`src/rtl/dmem_arbiter.sv`:
```
// rtl/dmem_arbiter.sv - two-port round-robin arbiter in front of a single-port data memory
module dmem_arbiter #(
  parameter int ADDR_W = 8,
  parameter int DATA_W = 32
) (
  input  logic              clk,
  input  logic              rst_n,
  input  logic              req0,
  input  logic              req1,
  input  logic              we0,
  input  logic              we1,
  input  logic [ADDR_W-1:0] addr0,
  input  logic [ADDR_W-1:0] addr1,
  input  logic [DATA_W-1:0] wdata0,
  input  logic [DATA_W-1:0] wdata1,
  output logic              gnt0,
  output logic              gnt1,
  output logic              rvalid0,
  output logic              rvalid1,
  output logic [DATA_W-1:0] rdata0,
  output logic [DATA_W-1:0] rdata1,
  output logic [ADDR_W-1:0] mem_read_address,
  output logic [ADDR_W-1:0] mem_write_address,
  output logic [DATA_W-1:0] mem_write_data,
  output logic              mem_write_enable,
  input  logic [DATA_W-1:0] mem_read_data
);

  typedef enum logic [1:0] {IDLE, ACCESS, RESP} state_t;

  state_t            state, state_nxt;
  logic              take;
  logic              win;
  logic              last_gnt;
  logic              lat_port;
  logic              lat_we;
  logic [ADDR_W-1:0] lat_addr;
  logic [DATA_W-1:0] lat_wdata;

  // Winner: lone requester, otherwise the port that was not granted last.
  always_comb begin
    state_nxt         = state;
    take              = 1'b0;
    win               = req1;
    gnt0              = 1'b0;
    gnt1              = 1'b0;
    rvalid0           = 1'b0;
    rvalid1           = 1'b0;
    mem_read_address  = '0;
    mem_write_address = '0;
    mem_write_data    = '0;
    mem_write_enable  = 1'b0;
    if (req0 && req1) win = ~last_gnt;
    case (state)
      IDLE: begin
        if (req0 || req1) begin
          state_nxt = ACCESS;
          take      = 1'b1;
        end
      end
      ACCESS: begin
        state_nxt         = RESP;
        gnt0              = ~lat_port;
        gnt1              = lat_port;
        mem_read_address  = lat_addr;
        mem_write_address = lat_addr;
        mem_write_data    = lat_wdata;
        mem_write_enable  = lat_we;
      end
      RESP: begin
        state_nxt = IDLE;
        rvalid0   = ~lat_we & ~lat_port;
        rvalid1   = ~lat_we & lat_port;
      end
      default: state_nxt = IDLE;
    endcase
  end

  always_ff @(posedge clk or negedge rst_n) begin
    if (!rst_n) begin
      state     <= IDLE;
      last_gnt  <= 1'b1;
      lat_port  <= 1'b0;
      lat_we    <= 1'b0;
      lat_addr  <= '0;
      lat_wdata <= '0;
      rdata0    <= '0;
      rdata1    <= '0;
    end else begin
      state <= state_nxt;
      if (take) begin
        lat_port  <= win;
        last_gnt  <= win;
        lat_we    <= win ? we1 : we0;
        lat_addr  <= win ? addr1 : addr0;
        lat_wdata <= win ? wdata1 : wdata0;
      end
      // Read data is captured on the edge that ends the access cycle.
      if (state == ACCESS && !lat_we) begin
        if (lat_port) rdata1 <= mem_read_data;
        else          rdata0 <= mem_read_data;
      end
    end
  end

endmodule
```
`config.mk`:
```
export PLATFORM = ihp-sg13g2
export DESIGN_NAME = dmem_arbiter
export DESIGN_NICKNAME = d
export VERILOG_FILES = /design/src/rtl/dmem_arbiter.sv
export SDC_FILE = /design/constraint.sdc
export NUM_CORES = 1
export LEC_CHECK = 0
export ABC_AREA = 1
export BUFFER_PORTS_ARGS = -buffer_cell sg13g2_buf_2
export CAP_MARGIN = 20
export CORE_ASPECT_RATIO = 0.6
export CORE_UTILIZATION = 49
export CTS_CLUSTER_SIZE = 8
export DETAILED_ROUTE_END_ITERATION = 7
export PLACE_DENSITY = 0.78
export RECOVER_POWER = 100
export SYNTH_ARGS = -nofsm -noshare
export SYNTH_HDL_FRONTEND = slang
export SYNTH_SLANG_ARGS = --single-unit
```
`constraint.sdc`:
```
create_clock -name clk -period 1.13 [get_ports clk]
set_input_delay 0.113 -clock clk [delete_from_list [all_inputs] [get_ports clk]]
set_output_delay 0.113 -clock clk [all_outputs]
set_load 0.03 [all_outputs]
```
# ---- After elaboration in Yosys (flattened, before gate mapping)
# Index checks and enable logic that the tools add are counted.
dict set report classes {
  n_eq_ne 3
  muxes 15
  n_bitwise 5
  reduce_logical 7
}
# op count
set ops {}
lappend ops {{32-bit two-way mux} 2}
lappend ops {{8-bit two-way mux} 2}
lappend ops {{1-bit two-way mux} 9}
lappend ops {{2-bit one-hot mux with 2 select lines} 1}
lappend ops {{2-bit AND reduction} 2}
lappend ops {{1-bit NOT} 3}
lappend ops {{1-bit AND} 2}
lappend ops {{2-bit by 1-bit equality test with 1-bit output (second input constant)} 1}
lappend ops {{2-bit equality test (second input constant)} 1}
lappend ops {{1-bit logical AND} 2}
lappend ops {{2-bit logical NOT} 1}
lappend ops {{2-bit two-way mux} 1}
lappend ops {{2-bit != test (second input constant)} 1}
lappend ops {{1-bit logical NOT} 1}
lappend ops {{1-bit logical OR} 1}
dict set report totals {
  reg_bits 109
  input_bits 118
  wordCells 38
}

# ---- Depth between registers and ports, before layout
# Gate-level depths: netlist of the first run.
dict set report logic_depth {
  ltp_word 3
  mapped_depth 8
  depth_no_buf 6
}

# ---- Least setup slack after synthesis of the first run
# No wires, ideal clock.
dict set report synth_timing {
  kind {reg2out}
  from {register state[0]}
  to {output mem_write_address[2]}
  arrival_ns 0.955
  t_required_ns 1.017
  path_slack_ns 0.062
  stages_incl_launch_ff 7
  path_cell_list {dfrbpq_1 -> inv_2 -> nor2_2 -> inv_1 -> buf_2 -> nor2b_1 -> buf_1}
}
dict set report synth_between {
  elab_chain_len 2
}
# element line
set synth_rtl {}
lappend synth_rtl {{start, declared} 31} ;# state_t state, state_nxt;
lappend synth_rtl {{start signal, assigned} 90} ;# state <= state_nxt;
lappend synth_rtl {{2-bit by 1-bit equality test with 1-bit output} -}
lappend synth_rtl {{8-bit two-way mux} -}
lappend synth_rtl {{end, declared} 23} ;# output logic [ADDR_W-1:0] mem_write_address,
# Every way passes these cells.

# ---- Final worst setup path of the first run
dict set report layout_timing {
  from {register state[0]}
  to {output mem_write_data[19]}
}
dict set report layout_between {
  elab_chain_len 2
}
# element line
set layout_rtl {}
lappend layout_rtl {{2-bit by 1-bit equality test with 1-bit output} 54} ;# case (state)
lappend layout_rtl {{32-bit two-way mux} 54}
lappend layout_rtl {{end, declared} 24} ;# output logic [DATA_W-1:0] mem_write_data,
# Every way passes these cells.

==> results of run 1 <==
-- metal layers --
layer | vias up | share of wire, % | wire length, µm | GRT usage, %
Metal4 | 4 | 5.4 | 1430 | 0.424
Metal2 | 2519 | 55 | 14400 | 30.0
Metal5 | - | 0.019 | 5 | 0
Metal3 | 234 | 40 | 10500 | 16.4
Metal1 | 2600 | - | - | -
-- timing repair --
| action | CTS | global route |
|---|---|---|
| endpoints found under the hold margin | 21 | 3 |
| cloned | 0 | 0 |
| setup endpoints to repair | 52 | 96 |
| gates resized for setup | 49 | 61 |
| setup buffers | 2 | 8 |
| pin swaps | 1 | 2 |
| hold buffers | 16 | 3 |
-- report_power, final --
group | internal (mW) | switching, mW
Clock | 2.13 | 1.08
Combinational | 3.50 | 4.35
Sequential | 7.86 | 0.706
Total | 13.5 | 6.14
-- cell type report --
cell class / instances / area share [%]
flip-flops and latches: 109 / 39.4
repair buffers: 368 / 30.3
multi-input cells: 350 / 23.1
clock buffers: 17 / 5.52
inverters: 39 / 1.63
clock inverters: 3 / 0.120
-- registers in the layout, indices dropped and copies added, names as in the netlist --
signal and flops:
lat_addr 8, lat_port 1, lat_wdata 32, last_gnt 1
state 2, rdata1 32, rdata0 32, lat_we 1
-- kinds of logic (layout without fill, tap and decap cells) --
kind of cell | after synthesis | in the layout | synth area share (%)
DFF | 109 | 109 | 57.9
and+or+nand+nor | 284 | 284 | 26.6
AOI/OAI and AO/OA | 66 | 66 | 6.49
buffers and inverters | 93 | 427 | 8.97
-- layout by cell type (no fill, tap or decap) --
cell type      instances
nand4_1               41
buf_16                20
nor2_1                 3
nor2b_1               19
nor2_2                 4
nor2b_2               21
nand2_1              110
o21ai_1               66
nor4_1                 2
dlygate4sd3_1         19
nand3_1               84
dfrbpq_2               2
dfrbpq_1             107
buf_4                 10
buf_1                 78
inv_2                  2
buf_8                 41
inv_1                 39
buf_2                217
inv_4                  1
-- per-stage QoR --
step | hold slack, ns | util, % | std cells
after floorplan | 0.210 | - | 552
after global placement | 0.276 | 65.0 | 837
after detailed placement | 0.281 | 65.0 | 837
after CTS | 0.000442 | 72.4 | 875
after global routing | 0.00282 | 75.3 | 886
final | 0.0166 | 75.3 | 886
-- worst reg2reg max path, stage delays in order, from the launching register on --
cell and delay (ns):
dfrbpq_2 0.18, inv_2 0.04, buf_1 0.07, nand2_1 0.06, nor2_2 0.12, inv_4 0.08
buf_4 0.11, buf_1 0.13, nand2_1 0.05, nand3_1 0.09
-- final timing paths --
path	startpoint	end	slack, ns	cells after the start
max	state[0]$_DFFE_PN0P_	mem_write_data[19]	-0.04	7
min	mem_read_data[12]	rdata1[12]$_DFFE_PN0P_	0.02	3
max reg2reg	state[0]$_DFFE_PN0P_	lat_addr[0]$_DFFE_PN0P_	0.06	9
min reg2reg	rdata0[13]$_DFFE_PN0P_	rdata0[13]$_DFFE_PN0P_	0.29	2
max in group asynchronous	rst_n	rdata0[23]$_DFFE_PN0P_	0.46	3
min in group asynchronous	rst_n	lat_wdata[18]$_DFFE_PN0P_	0.25	2
==> key figures, run 1 <==
Logic synthesis
  • Ys Warns: 1
  • Net Count, Synth: 670
  • Most frequent cells after synthesis: 110 x nand2_1, 109 x dfrbpq_1, 84 x nand3_1
  • Unique masters post-synth: 16
  • Area share of the largest cell type after synthesis: 57.9%
  • Seq cells post-synth: 109
  • Top FF cell, synth: dfrbpq_1
  • Top cell type by total area after synthesis: dfrbpq_1
  • Cells after synthesis: 552
  • Cell area after synthesis: 0.00922 mm²
  • Register area share after synthesis: 57.9%
  • Syn Area/Cell: 16.7 µm²
  • Largest cells by area after synthesis: dfrbpq_1 58%, nand2_1 8.7%, nand3_1 8.3%, o21ai_1 6.5%, nand4_1 4.8%
  • Most frequent cell after synthesis: nand2_1

Outcome
  • Run status: finished, violations left
  • Failing checks: fanout limit, setup timing

STA
  • Min cycle time layout: 1.17 ns
  • Actual slew at the worst max-slew pin: 0.239 ns
  • Hold Violations, Final: 0
  • Final worst setup slack: -0.0389 ns
  • RSZ-0062 raised after global routing: true
  • Fin. max-slew vios: 0
  • Setup-failing EPs final: 7
  • Period utilization: 103%
  • Setup_tns: -0.0830 ns
  • FMAX: 855 MHz
  • Pins over their fanout limit: 1
  • Slew HR: 90.5%
  • Final Skew: 0.00298 ns

Placed design
  • DP Worst Slack: 0.0166 ns
  • PortBufs: 234
  • RD Place Congestion: 0.541
  • Placed Area: 0.0117 mm²
  • HPWL Detailed: 20100 µm

Cells and area
  • Fillers: 737
  • Final net count: 1003
  • ANT cells: 0
  • Final Cell Area: 0.0136 mm²
  • Multi-input gate area: 0.00313 mm²
  • Register area: 0.00534 mm²
  • Area growth syn-to-layout: 47.3%
  • Fraction of layout cells with a size suffix above 1: 35.9%

Routing
  • # DRC: 0
  • Vias per inst: 6.05
  • Post-Route WL: 26400 µm
  • DR WL/cell: 29.8 µm
  • Final ANT Viol Nets: 0
  • Drt first pass iters: 5
  • Vias: 5357
  • First DRT Iteration DRCs: 487

Global route
  • Total GRT Usage: 11.3%
  • Pin count of the biggest net entering global routing: 17
  • First-pass GRT wire length: 38400 µm
  • Initial antenna violation count: 0
  • Total grt overflow: 0
  • Vias in the first global route: 5312

Floorplan
  • Core ar.: 0.0180 mm²
  • Starting Density: 51.1%
  • Tap cells: 0
  • Die X: 212 µm
  • Total I/O pin count: 235
  • Die H: 141 µm
  • Row Count: 27
  • Die ar.: 0.0300 mm²

Power
  • Power Dens Cells: 1450 mW/mm²
  • Peak VDD IR: 0.0315 V
  • Final Total Pwr: 19.6 mW
  • P_leak: 418 nW

Setup path
  • Largest stage delay, worst path: 0.19 ns
  • CP Launch Type: flop
  • CP Cell Sequence: inv_2, nor2_2, inv_2, buf_8, buf_16, nor2b_1, buf_2
  • WP buf/inv: 5
  • Top delay family on crit path: buffers and inverters
  • Slowest cell on the critical path: dfrbpq_2
  • Crit. End Element: primary output
  • Most frequent CP cell: inv_2
  • WP data arrival: 1.06 ns
  • Worst-path fanout max: 8
  • Worst EP required: 1.02 ns
  • Critical path class: reg -> out

Clock network
  • Clock insertion delay at the later pin of the skew report: 0.29 ns
  • Clock transition at path regs: 0.03 ns
  • Clock root buffer: buf_8
  • Longest Clk Path Bufs: 2
  • Total CTS buffers: 17
  • Clock sink count: 109
  • Htree depth: 4
  • CTS tree: done

Job
  • Max-cap viol count: 0

Hold path
  • Tightest Hold Check Type: in -> reg
No activity file was read; power rests on OpenSTA's default activity.
==> run 2, diff against run 1 <==
--- a/config.mk
+++ b/config.mk
@@ -9,6 +9,7 @@
 export BUFFER_PORTS_ARGS = -buffer_cell sg13g2_buf_2
 export CAP_MARGIN = 20
 export CORE_ASPECT_RATIO = 0.6
+export CORE_MARGIN = 22
 export CORE_UTILIZATION = 49
 export CTS_CLUSTER_SIZE = 8
 export DETAILED_ROUTE_END_ITERATION = 7
==> constraint.sdc (replaced) <==
create_clock -name clk -period 1.1 [get_ports clk]
set_input_delay 0.11 -clock clk [delete_from_list [all_inputs] [get_ports clk]]
set_output_delay 0.11 -clock clk [all_outputs]
set_load 0.03 [all_outputs]
==> run 2 against run 1 <==
Against the previous run: the run still ends with fanout limit, setup timing unresolved; hold slack worse by 0.0038 ns; sequential power is 2.7% higher; sequential cell count stayed put; register-to-register slack worse by 0.08 ns; largest cell class unchanged.
==> key figures, run 2 (synthesis results as in run 1) <==
Outcome
  • Run status: finished, violations left
  • Failing checks: fanout limit, setup timing

STA
  • RSZ-0062 raised after global routing: true
  • Fin. max-slew vios: 0 (unchanged)
  • Hold Violations, Final: 0 (unchanged)
  • Actual slew at the worst max-slew pin: 0.241 ns (+0.00235 ns)
  • Min cycle time layout: 1.16 ns
  • Period utilization: 105%
  • FMAX: 865 MHz
  • Final worst setup slack: -0.0561 ns (-0.0172 ns)
  • Slew HR: 90.4% (-0.094 points)
  • Setup-failing EPs final: 29 (+22)
  • Final Skew: 0.00295 ns (-0.0000275 ns)
  • Pins over their fanout limit: 1 (unchanged)

Global route
  • Total grt overflow: 0 (unchanged)
  • First-pass GRT wire length: 38800 µm (+1.0%)
  • Total GRT Usage: 10.3% (-0.96 points)
  • Pin count of the biggest net entering global routing: 17 (unchanged)
  • Vias in the first global route: 5390 (+1.5%)
  • Initial antenna violation count: 0 (unchanged)

Setup path
  • WP data arrival: 1.05 ns (about the same)
  • Crit. End Element: primary output
  • Worst EP required: 0.99 ns (-0.03 ns)
  • CP Launch Type: flop
  • Worst-path fanout max: 8 (unchanged)
  • Critical path class: reg -> out
  • Setup crit start: state[0]$_DFFE_PN0P_
  • RR Startpoint: state[1]$_DFFE_PN0P_

Routing
  • Vias: 5165 (-3.6%)
  • First DRT Iteration DRCs: 318 (-35%)
  • Final ANT Viol Nets: 0 (unchanged)
  • DR WL/cell: 29.7 µm (-0.42%)
  • Vias per inst: 5.82 (-3.8%)
  • # DRC: 0 (unchanged)
  • Drt first pass iters: 4 (-1)
  • Post-Route WL: 26300 µm (-0.20%)

Cells and area
  • Commonest non-fill, non-tap cell in the layout: buf_2
  • Final net count: 1005 (+0.20%)
  • Area growth syn-to-layout: 46.6%
  • Fin util: 75.0% (-0.32 points)
  • Fillers: 756 (+2.6%)
  • ANT cells: 0 (unchanged)
  • Most frequent cells in the layout: 223 x buf_2, 110 x nand2_1, 107 x dfrbpq_1
  • Top flop regs: lat_wdata x32, rdata0 x32, rdata1 x32
  • Final Cell Area: 0.0135 mm² (-0.43%)
  • Fraction of layout cells with a size suffix above 1: 36.9% (+1.0 points)

Power
  • Clock network fraction of design power: 16.4% (about the same)
  • Flop pwr share: 44.0% (+0.3 points)
  • P_int: 13.7 mW (+1.6%)
  • Peak VDD IR: 0.0235 V (-26%)
  • Power Dens Cells: 1480 mW/mm² (+2.3%)
  • Switching power total: 6.29 mW (+2.4%)
  • Switching share of power: 31.4% (+0.17 points)
  • Comb power frac: 39.6% (-0.4 points)
  • P_leak: 415 nW (-0.60%)

Placed design
  • PortBufs: 234 (unchanged)
  • Placed Area: 0.0118 mm² (+0.62%)
  • HPWL Detailed: 21200 µm (+5.7%)
  • RD Place Congestion: 0.583 (+7.7%)

Clock network
  • CTS tree: done
  • Clock sink count: 109 (unchanged)
  • Total CTS buffers: 17 (unchanged)
  • Clock transition at path regs: 0.03 ns (about the same)
  • Clock root buffer: buf_8
  • Clock insertion delay at the later pin of the skew report: 0.29 ns (about the same)
  • Htree depth: 4 (unchanged)
  • Longest Clk Path Bufs: 2 (unchanged)

Floorplan
  • Tap cells: 0 (unchanged)
  • Total I/O pin count: 235 (unchanged)
  • Die ar.: 0.0332 mm² (+11%)
  • Core ar.: 0.0180 mm² (unchanged)
  • Row Count: 27 (unchanged)
  • Die X: 221 µm (+4.2%)
  • Starting Density: 51.1% (unchanged)
  • Die H: 150 µm (+6.4%)

Hold path
  • Tightest Hold Check Type: in -> reg
  • Worst Min Path Start: wdata0[11]

Job
  • Max-cap viol count: 0 (unchanged)
## run 2: worst paths after layout
check	endpoint	slack [ns]	depth (start not counted)
setup / recovery	mem_write_data[15]	-0.06	8
hold / removal	lat_wdata[11]$_DFFE_PN0P_	0.01	3
setup reg to reg	lat_wdata[3]$_DFFE_PN0P_	-0.02	8
hold reg to reg	rdata1[3]$_DFFE_PN0P_	0.29	2
max in group asynchronous	lat_wdata[30]$_DFFE_PN0P_	0.39	3
min in group asynchronous	rdata1[28]$_DFFE_PN0P_	0.18	1
## run 2: power groups by stage
stage	combinational [mW]	sequential, mW	clock, mW
floorplan	3.20	9.63	0
global placement	6.62	8.72	0
detailed placement	6.83	8.79	0
CTS	7.47	8.77	3.33
global route	8.47	8.92	3.46
finish	7.91	8.80	3.28
## run 2: stage by stage
step / worst slack, ns / TNS [ns] / power, mW / hold WS [ns] / instances
final: -0.0561 / -0.996 / 20.0 / 0.0128 / 888
after global routing: -0.114 / -4.83 / 20.8 / 0.00632 / 888
after CTS: -0.0887 / -2.57 / 19.6 / 0.000543 / 883
after detailed placement: -0.0359 / -0.141 / 15.6 / 0.279 / 843
after global placement: 0.0762 / 0 / 15.3 / 0.277 / 842
after floorplan: 0.0354 / 0 / 12.8 / 0.207 / 552
## run 2: area by class of cell
class	instances	area, µm²	area share, %
Sequential cell	109	5340	39.5
Timing Repair Buffer	370	4020	29.8
Inverter	39	223	1.65
Clock buffer	17	749	5.54
Clock inverter	3	16.3	0.121
Multi-Input combinational cell	350	3160	23.4
## run 2: per-layer routing
metal	wire length, µm	track usage, %	vias up	share of wire [%]
Metal5	0	0	-	0
Metal4	570	0.289	0	2.2
Metal3	10700	15.1	136	41
Metal2	15000	27.4	2432	57
Metal1	-	-	2597	-
## run 2: critical path, stage by stage (launching register included)
cell      delay, ns
dfrbpq_2       0.19
inv_2          0.03
nor2_2         0.07
inv_2          0.05
buf_8          0.09
buf_16         0.07
buf_16         0.07
nor2b_1        0.05
buf_2          0.12
## run 2: repair_timing
| action | in CTS | in global routing |
|---|---|---|
| hold endpoints to repair | 15 | 1 |
| setup buffers | 6 | 6 |
| gates resized for setup | 56 | 53 |
| hold buffers | 14 | 1 |
| setup endpoints to repair | 75 | 115 |
| pin swaps | 1 | 3 |
==> run 3, diff against run 2 <==
--- a/config.mk
+++ b/config.mk
@@ -6,12 +6,12 @@
 export NUM_CORES = 1
 export LEC_CHECK = 0
 export ABC_AREA = 1
-export BUFFER_PORTS_ARGS = -buffer_cell sg13g2_buf_2
+export BUFFER_PORTS_ARGS = -buffer_cell sg13g2_buf_1
 export CAP_MARGIN = 20
 export CORE_ASPECT_RATIO = 0.6
 export CORE_MARGIN = 22
 export CORE_UTILIZATION = 49
-export CTS_CLUSTER_SIZE = 8
+export CTS_CLUSTER_SIZE = 5
 export DETAILED_ROUTE_END_ITERATION = 7
 export PLACE_DENSITY = 0.78
 export RECOVER_POWER = 100
==> run 3 against run 2 <==
Against the previous run: the flow still finishes with violations (fanout limit, setup timing); total power shrank 1.4%; sequential cell count unchanged; core utilization shrank 1.4 points; combinational power shrank 3.0%; register-to-register slack hardly changed; design area decreased by 1.8%; clock power hardly changed; via count is 2.0% higher; non-clock buffer count increased by 2; first-iteration DRC count is 13% higher; count of clock-buffer cells in the layout is the same.
==> key figures, run 3 (synthesis results as in run 1) <==
STA
  • Hold Violations, Final: 0 (unchanged)
  • Final worst setup slack: -0.0743 ns (-0.0183 ns)
  • Period utilization: 107% (+1.7 points)
  • Setup-failing EPs final: 45 (+55%)
  • Pins over their fanout limit: 1 (unchanged)
  • Slew HR: 90.8% (+0.39 points)
  • Final Skew: 0.00412 ns (+0.00117 ns)
  • Fin. max-slew vios: 0 (unchanged)
  • RSZ-0062 raised after global routing: true
  • Actual slew at the worst max-slew pin: 0.231 ns (-0.00969 ns)
  • Min cycle time layout: 1.17 ns (+0.0183 ns)
  • FMAX: 852 MHz (-1.6%)

Routing
  • Vias per inst: 5.92 (+1.7%)
  • DR WL/cell: 29.5 µm (-0.39%)
  • Final ANT Viol Nets: 0 (unchanged)
  • Drt first pass iters: 4 (unchanged)
  • # DRC: 0 (unchanged)
  • First DRT Iteration DRCs: 358 (+13%)
  • Vias: 5266 (+2.0%)
  • Post-Route WL: 26300 µm (-0.17%)

Global route
  • Total grt overflow: 0 (unchanged)
  • Total GRT Usage: 10.2% (-0.13 points)
  • Vias in the first global route: 5324 (-1.2%)
  • First-pass GRT wire length: 38400 µm (-0.87%)
  • Pin count of the biggest net entering global routing: 17 (unchanged)
  • Initial antenna violation count: 0 (unchanged)

Placed design
  • Placed Area: 0.0113 mm² (-3.9%)
  • DP Worst Slack: 0.0192 ns (+0.0551 ns)
  • HPWL Detailed: 20600 µm (-2.6%)
  • RD Place Congestion: 0.592 (+1.6%)
  • PortBufs: 234 (unchanged)

Setup path
  • R2r setup slk: -0.01 ns (about the same)
  • Crit. End Element: primary output
  • R2r endpoint: rdata1[29]$_DFFE_PN0P_
  • RR Startpoint: state[0]$_DFFE_PN0P_
  • Worst-path fanout max: 6 (-2)
  • Critical path class: reg -> out
  • CP Launch Type: flop
  • Cell count of the worst reg-to-reg path: 8 (unchanged)
  • Setup crit start: state[0]$_DFFE_PN0P_
  • WP data arrival: 1.06 ns (about the same)
  • Worst EP required: 0.99 ns (about the same)

Cells and area
  • Most frequent cells in the layout: 250 x buf_1, 110 x nand2_1, 108 x dfrbpq_1
  • Final Cell Area: 0.0133 mm² (-1.8%)
  • Commonest non-fill, non-tap cell in the layout: buf_1
  • Final net count: 1007 (+0.20%)
  • Top flop regs: lat_wdata x32, rdata0 x32, rdata1 x32
  • ANT cells: 0 (unchanged)
  • Area growth syn-to-layout: 44.0%
  • Fraction of layout cells with a size suffix above 1: 16.4% (-21 points)
  • Fin util: 73.6% (-1.4 points)

Hold path
  • Worst Min Path Start: wdata0[21]
  • Tightest Hold Check Type: in -> reg
  • Worst hold endpoint: lat_wdata[21]$_DFFE_PN0P_
  • Hold depth: 3 (unchanged)

Power
  • P_int: 13.4 mW (-2.0%)
  • Switching share of power: 31.9% (+0.43 points)
  • Switching power total: 6.28 mW (about the same)
  • Peak VDD IR: 0.0199 V (-15%)
  • Comb power frac: 38.9% (-0.7 points)
  • Power Dens Cells: 1490 mW/mm² (+0.44%)
  • Flop pwr share: 44.5% (+0.5 points)
  • Clock network fraction of design power: 16.7% (+0.3 points)
  • P_leak: 412 nW (-0.81%)

Outcome
  • Failing checks: fanout limit, setup timing
  • Run status: finished, violations left

Job
  • Max-cap viol count: 0 (unchanged)

Clock network
  • Clock sink count: 109 (unchanged)
  • Htree depth: 4 (unchanged)
  • Clock insertion delay at the later pin of the skew report: 0.29 ns (about the same)
  • Clock root buffer: buf_8
  • Total CTS buffers: 17 (unchanged)
  • Clock transition at path regs: 0.03 ns (about the same)
  • Longest Clk Path Bufs: 2 (unchanged)
  • CTS tree: done

Floorplan
  • Die ar.: 0.0332 mm² (unchanged)
  • Starting Density: 51.1% (unchanged)
  • Die H: 150 µm (unchanged)
  • Row Count: 27 (unchanged)
  • Total I/O pin count: 235 (unchanged)
  • Core ar.: 0.0180 mm² (unchanged)
  • Tap cells: 0 (unchanged)
  • Die X: 221 µm (unchanged)
[run 3: changes by cell type in the layout (fill, tap and decap cells not counted), sizes merged]
cell / change
buf: -9
dlygate4sd3: +11
[run 3: power by group through the flow]
stage | registers [mW] | logic [mW] | clock network [mW]
2_1_floorplan | 9.63 | 3.20 | 0
3_3_place_gp | 8.70 | 6.17 | 0
3_5_place_dp | 8.78 | 6.36 | 0
4_1_cts | 8.75 | 7.03 | 3.33
5_1_grt | 8.89 | 8.20 | 3.45
6_report | 8.77 | 7.67 | 3.28
[run 3: how the worst max path moves through the flow]
stage	end	slack, ns	cells after the start
finish	mem_read_address[7]	-0.07	7
global route	mem_read_address[7]	-0.14	7
floorplan	mem_write_address[2]	0.04	6
CTS	mem_read_address[1]	-0.06	7
detailed placement	lat_wdata[24]$_DFFE_PN0P_	0.02	7
global placement	rdata1[4]$_DFFE_PN0P_	0.09	7
[run 3: stage by stage]
step | setup TNS (ns) | power, mW | cells | hold WS [ns]
final | -1.39 | 19.7 | 890 | 0.00405
after global routing | -6.54 | 20.5 | 890 | 0.00143
after floorplan | 0 | 12.8 | 552 | 0.207
after detailed placement | 0 | 15.1 | 834 | 0.278
after global placement | 0 | 14.9 | 834 | 0.274
after CTS | -1.64 | 19.1 | 883 | 0.0000477
[run 3: critical path, cell delays in order (launching register included)]
cell	delay, ns
dfrbpq_2	0.19
inv_2	0.03
nor2_2	0.07
inv_2	0.06
buf_8	0.10
buf_16	0.08
nor2b_2	0.11
buf_8	0.12
[run 3: area by class of cell]
class / instances / area (µm²)
Multi-Input combinational cell: 350 / 3150
Clock inverter: 3 / 16.3
Sequential cell: 109 / 5340
Clock buffer: 17 / 749
Inverter: 39 / 221
Timing Repair Buffer: 372 / 3790
Fill cell: 798 / 4750
[run 3: routing by layer]
metal / global-route usage (%) / wire (µm) / vias up
Metal4: 0.468 / 879 / 0
Metal2: 27.0 / 14600 / 2516
Metal3: 14.9 / 10800 / 158
Metal5: 0 / 0 / -
Metal1: - / - / 2592
[run 3: repair_timing]
action / in CTS / in global routing
hold buffers: 25 / 1
gates resized for setup: 99 / 69
endpoints found under the hold margin: 26 / 1
pin swaps: 1 / 4
setup buffers: 4 / 6
endpoints found under the setup margin: 51 / 129
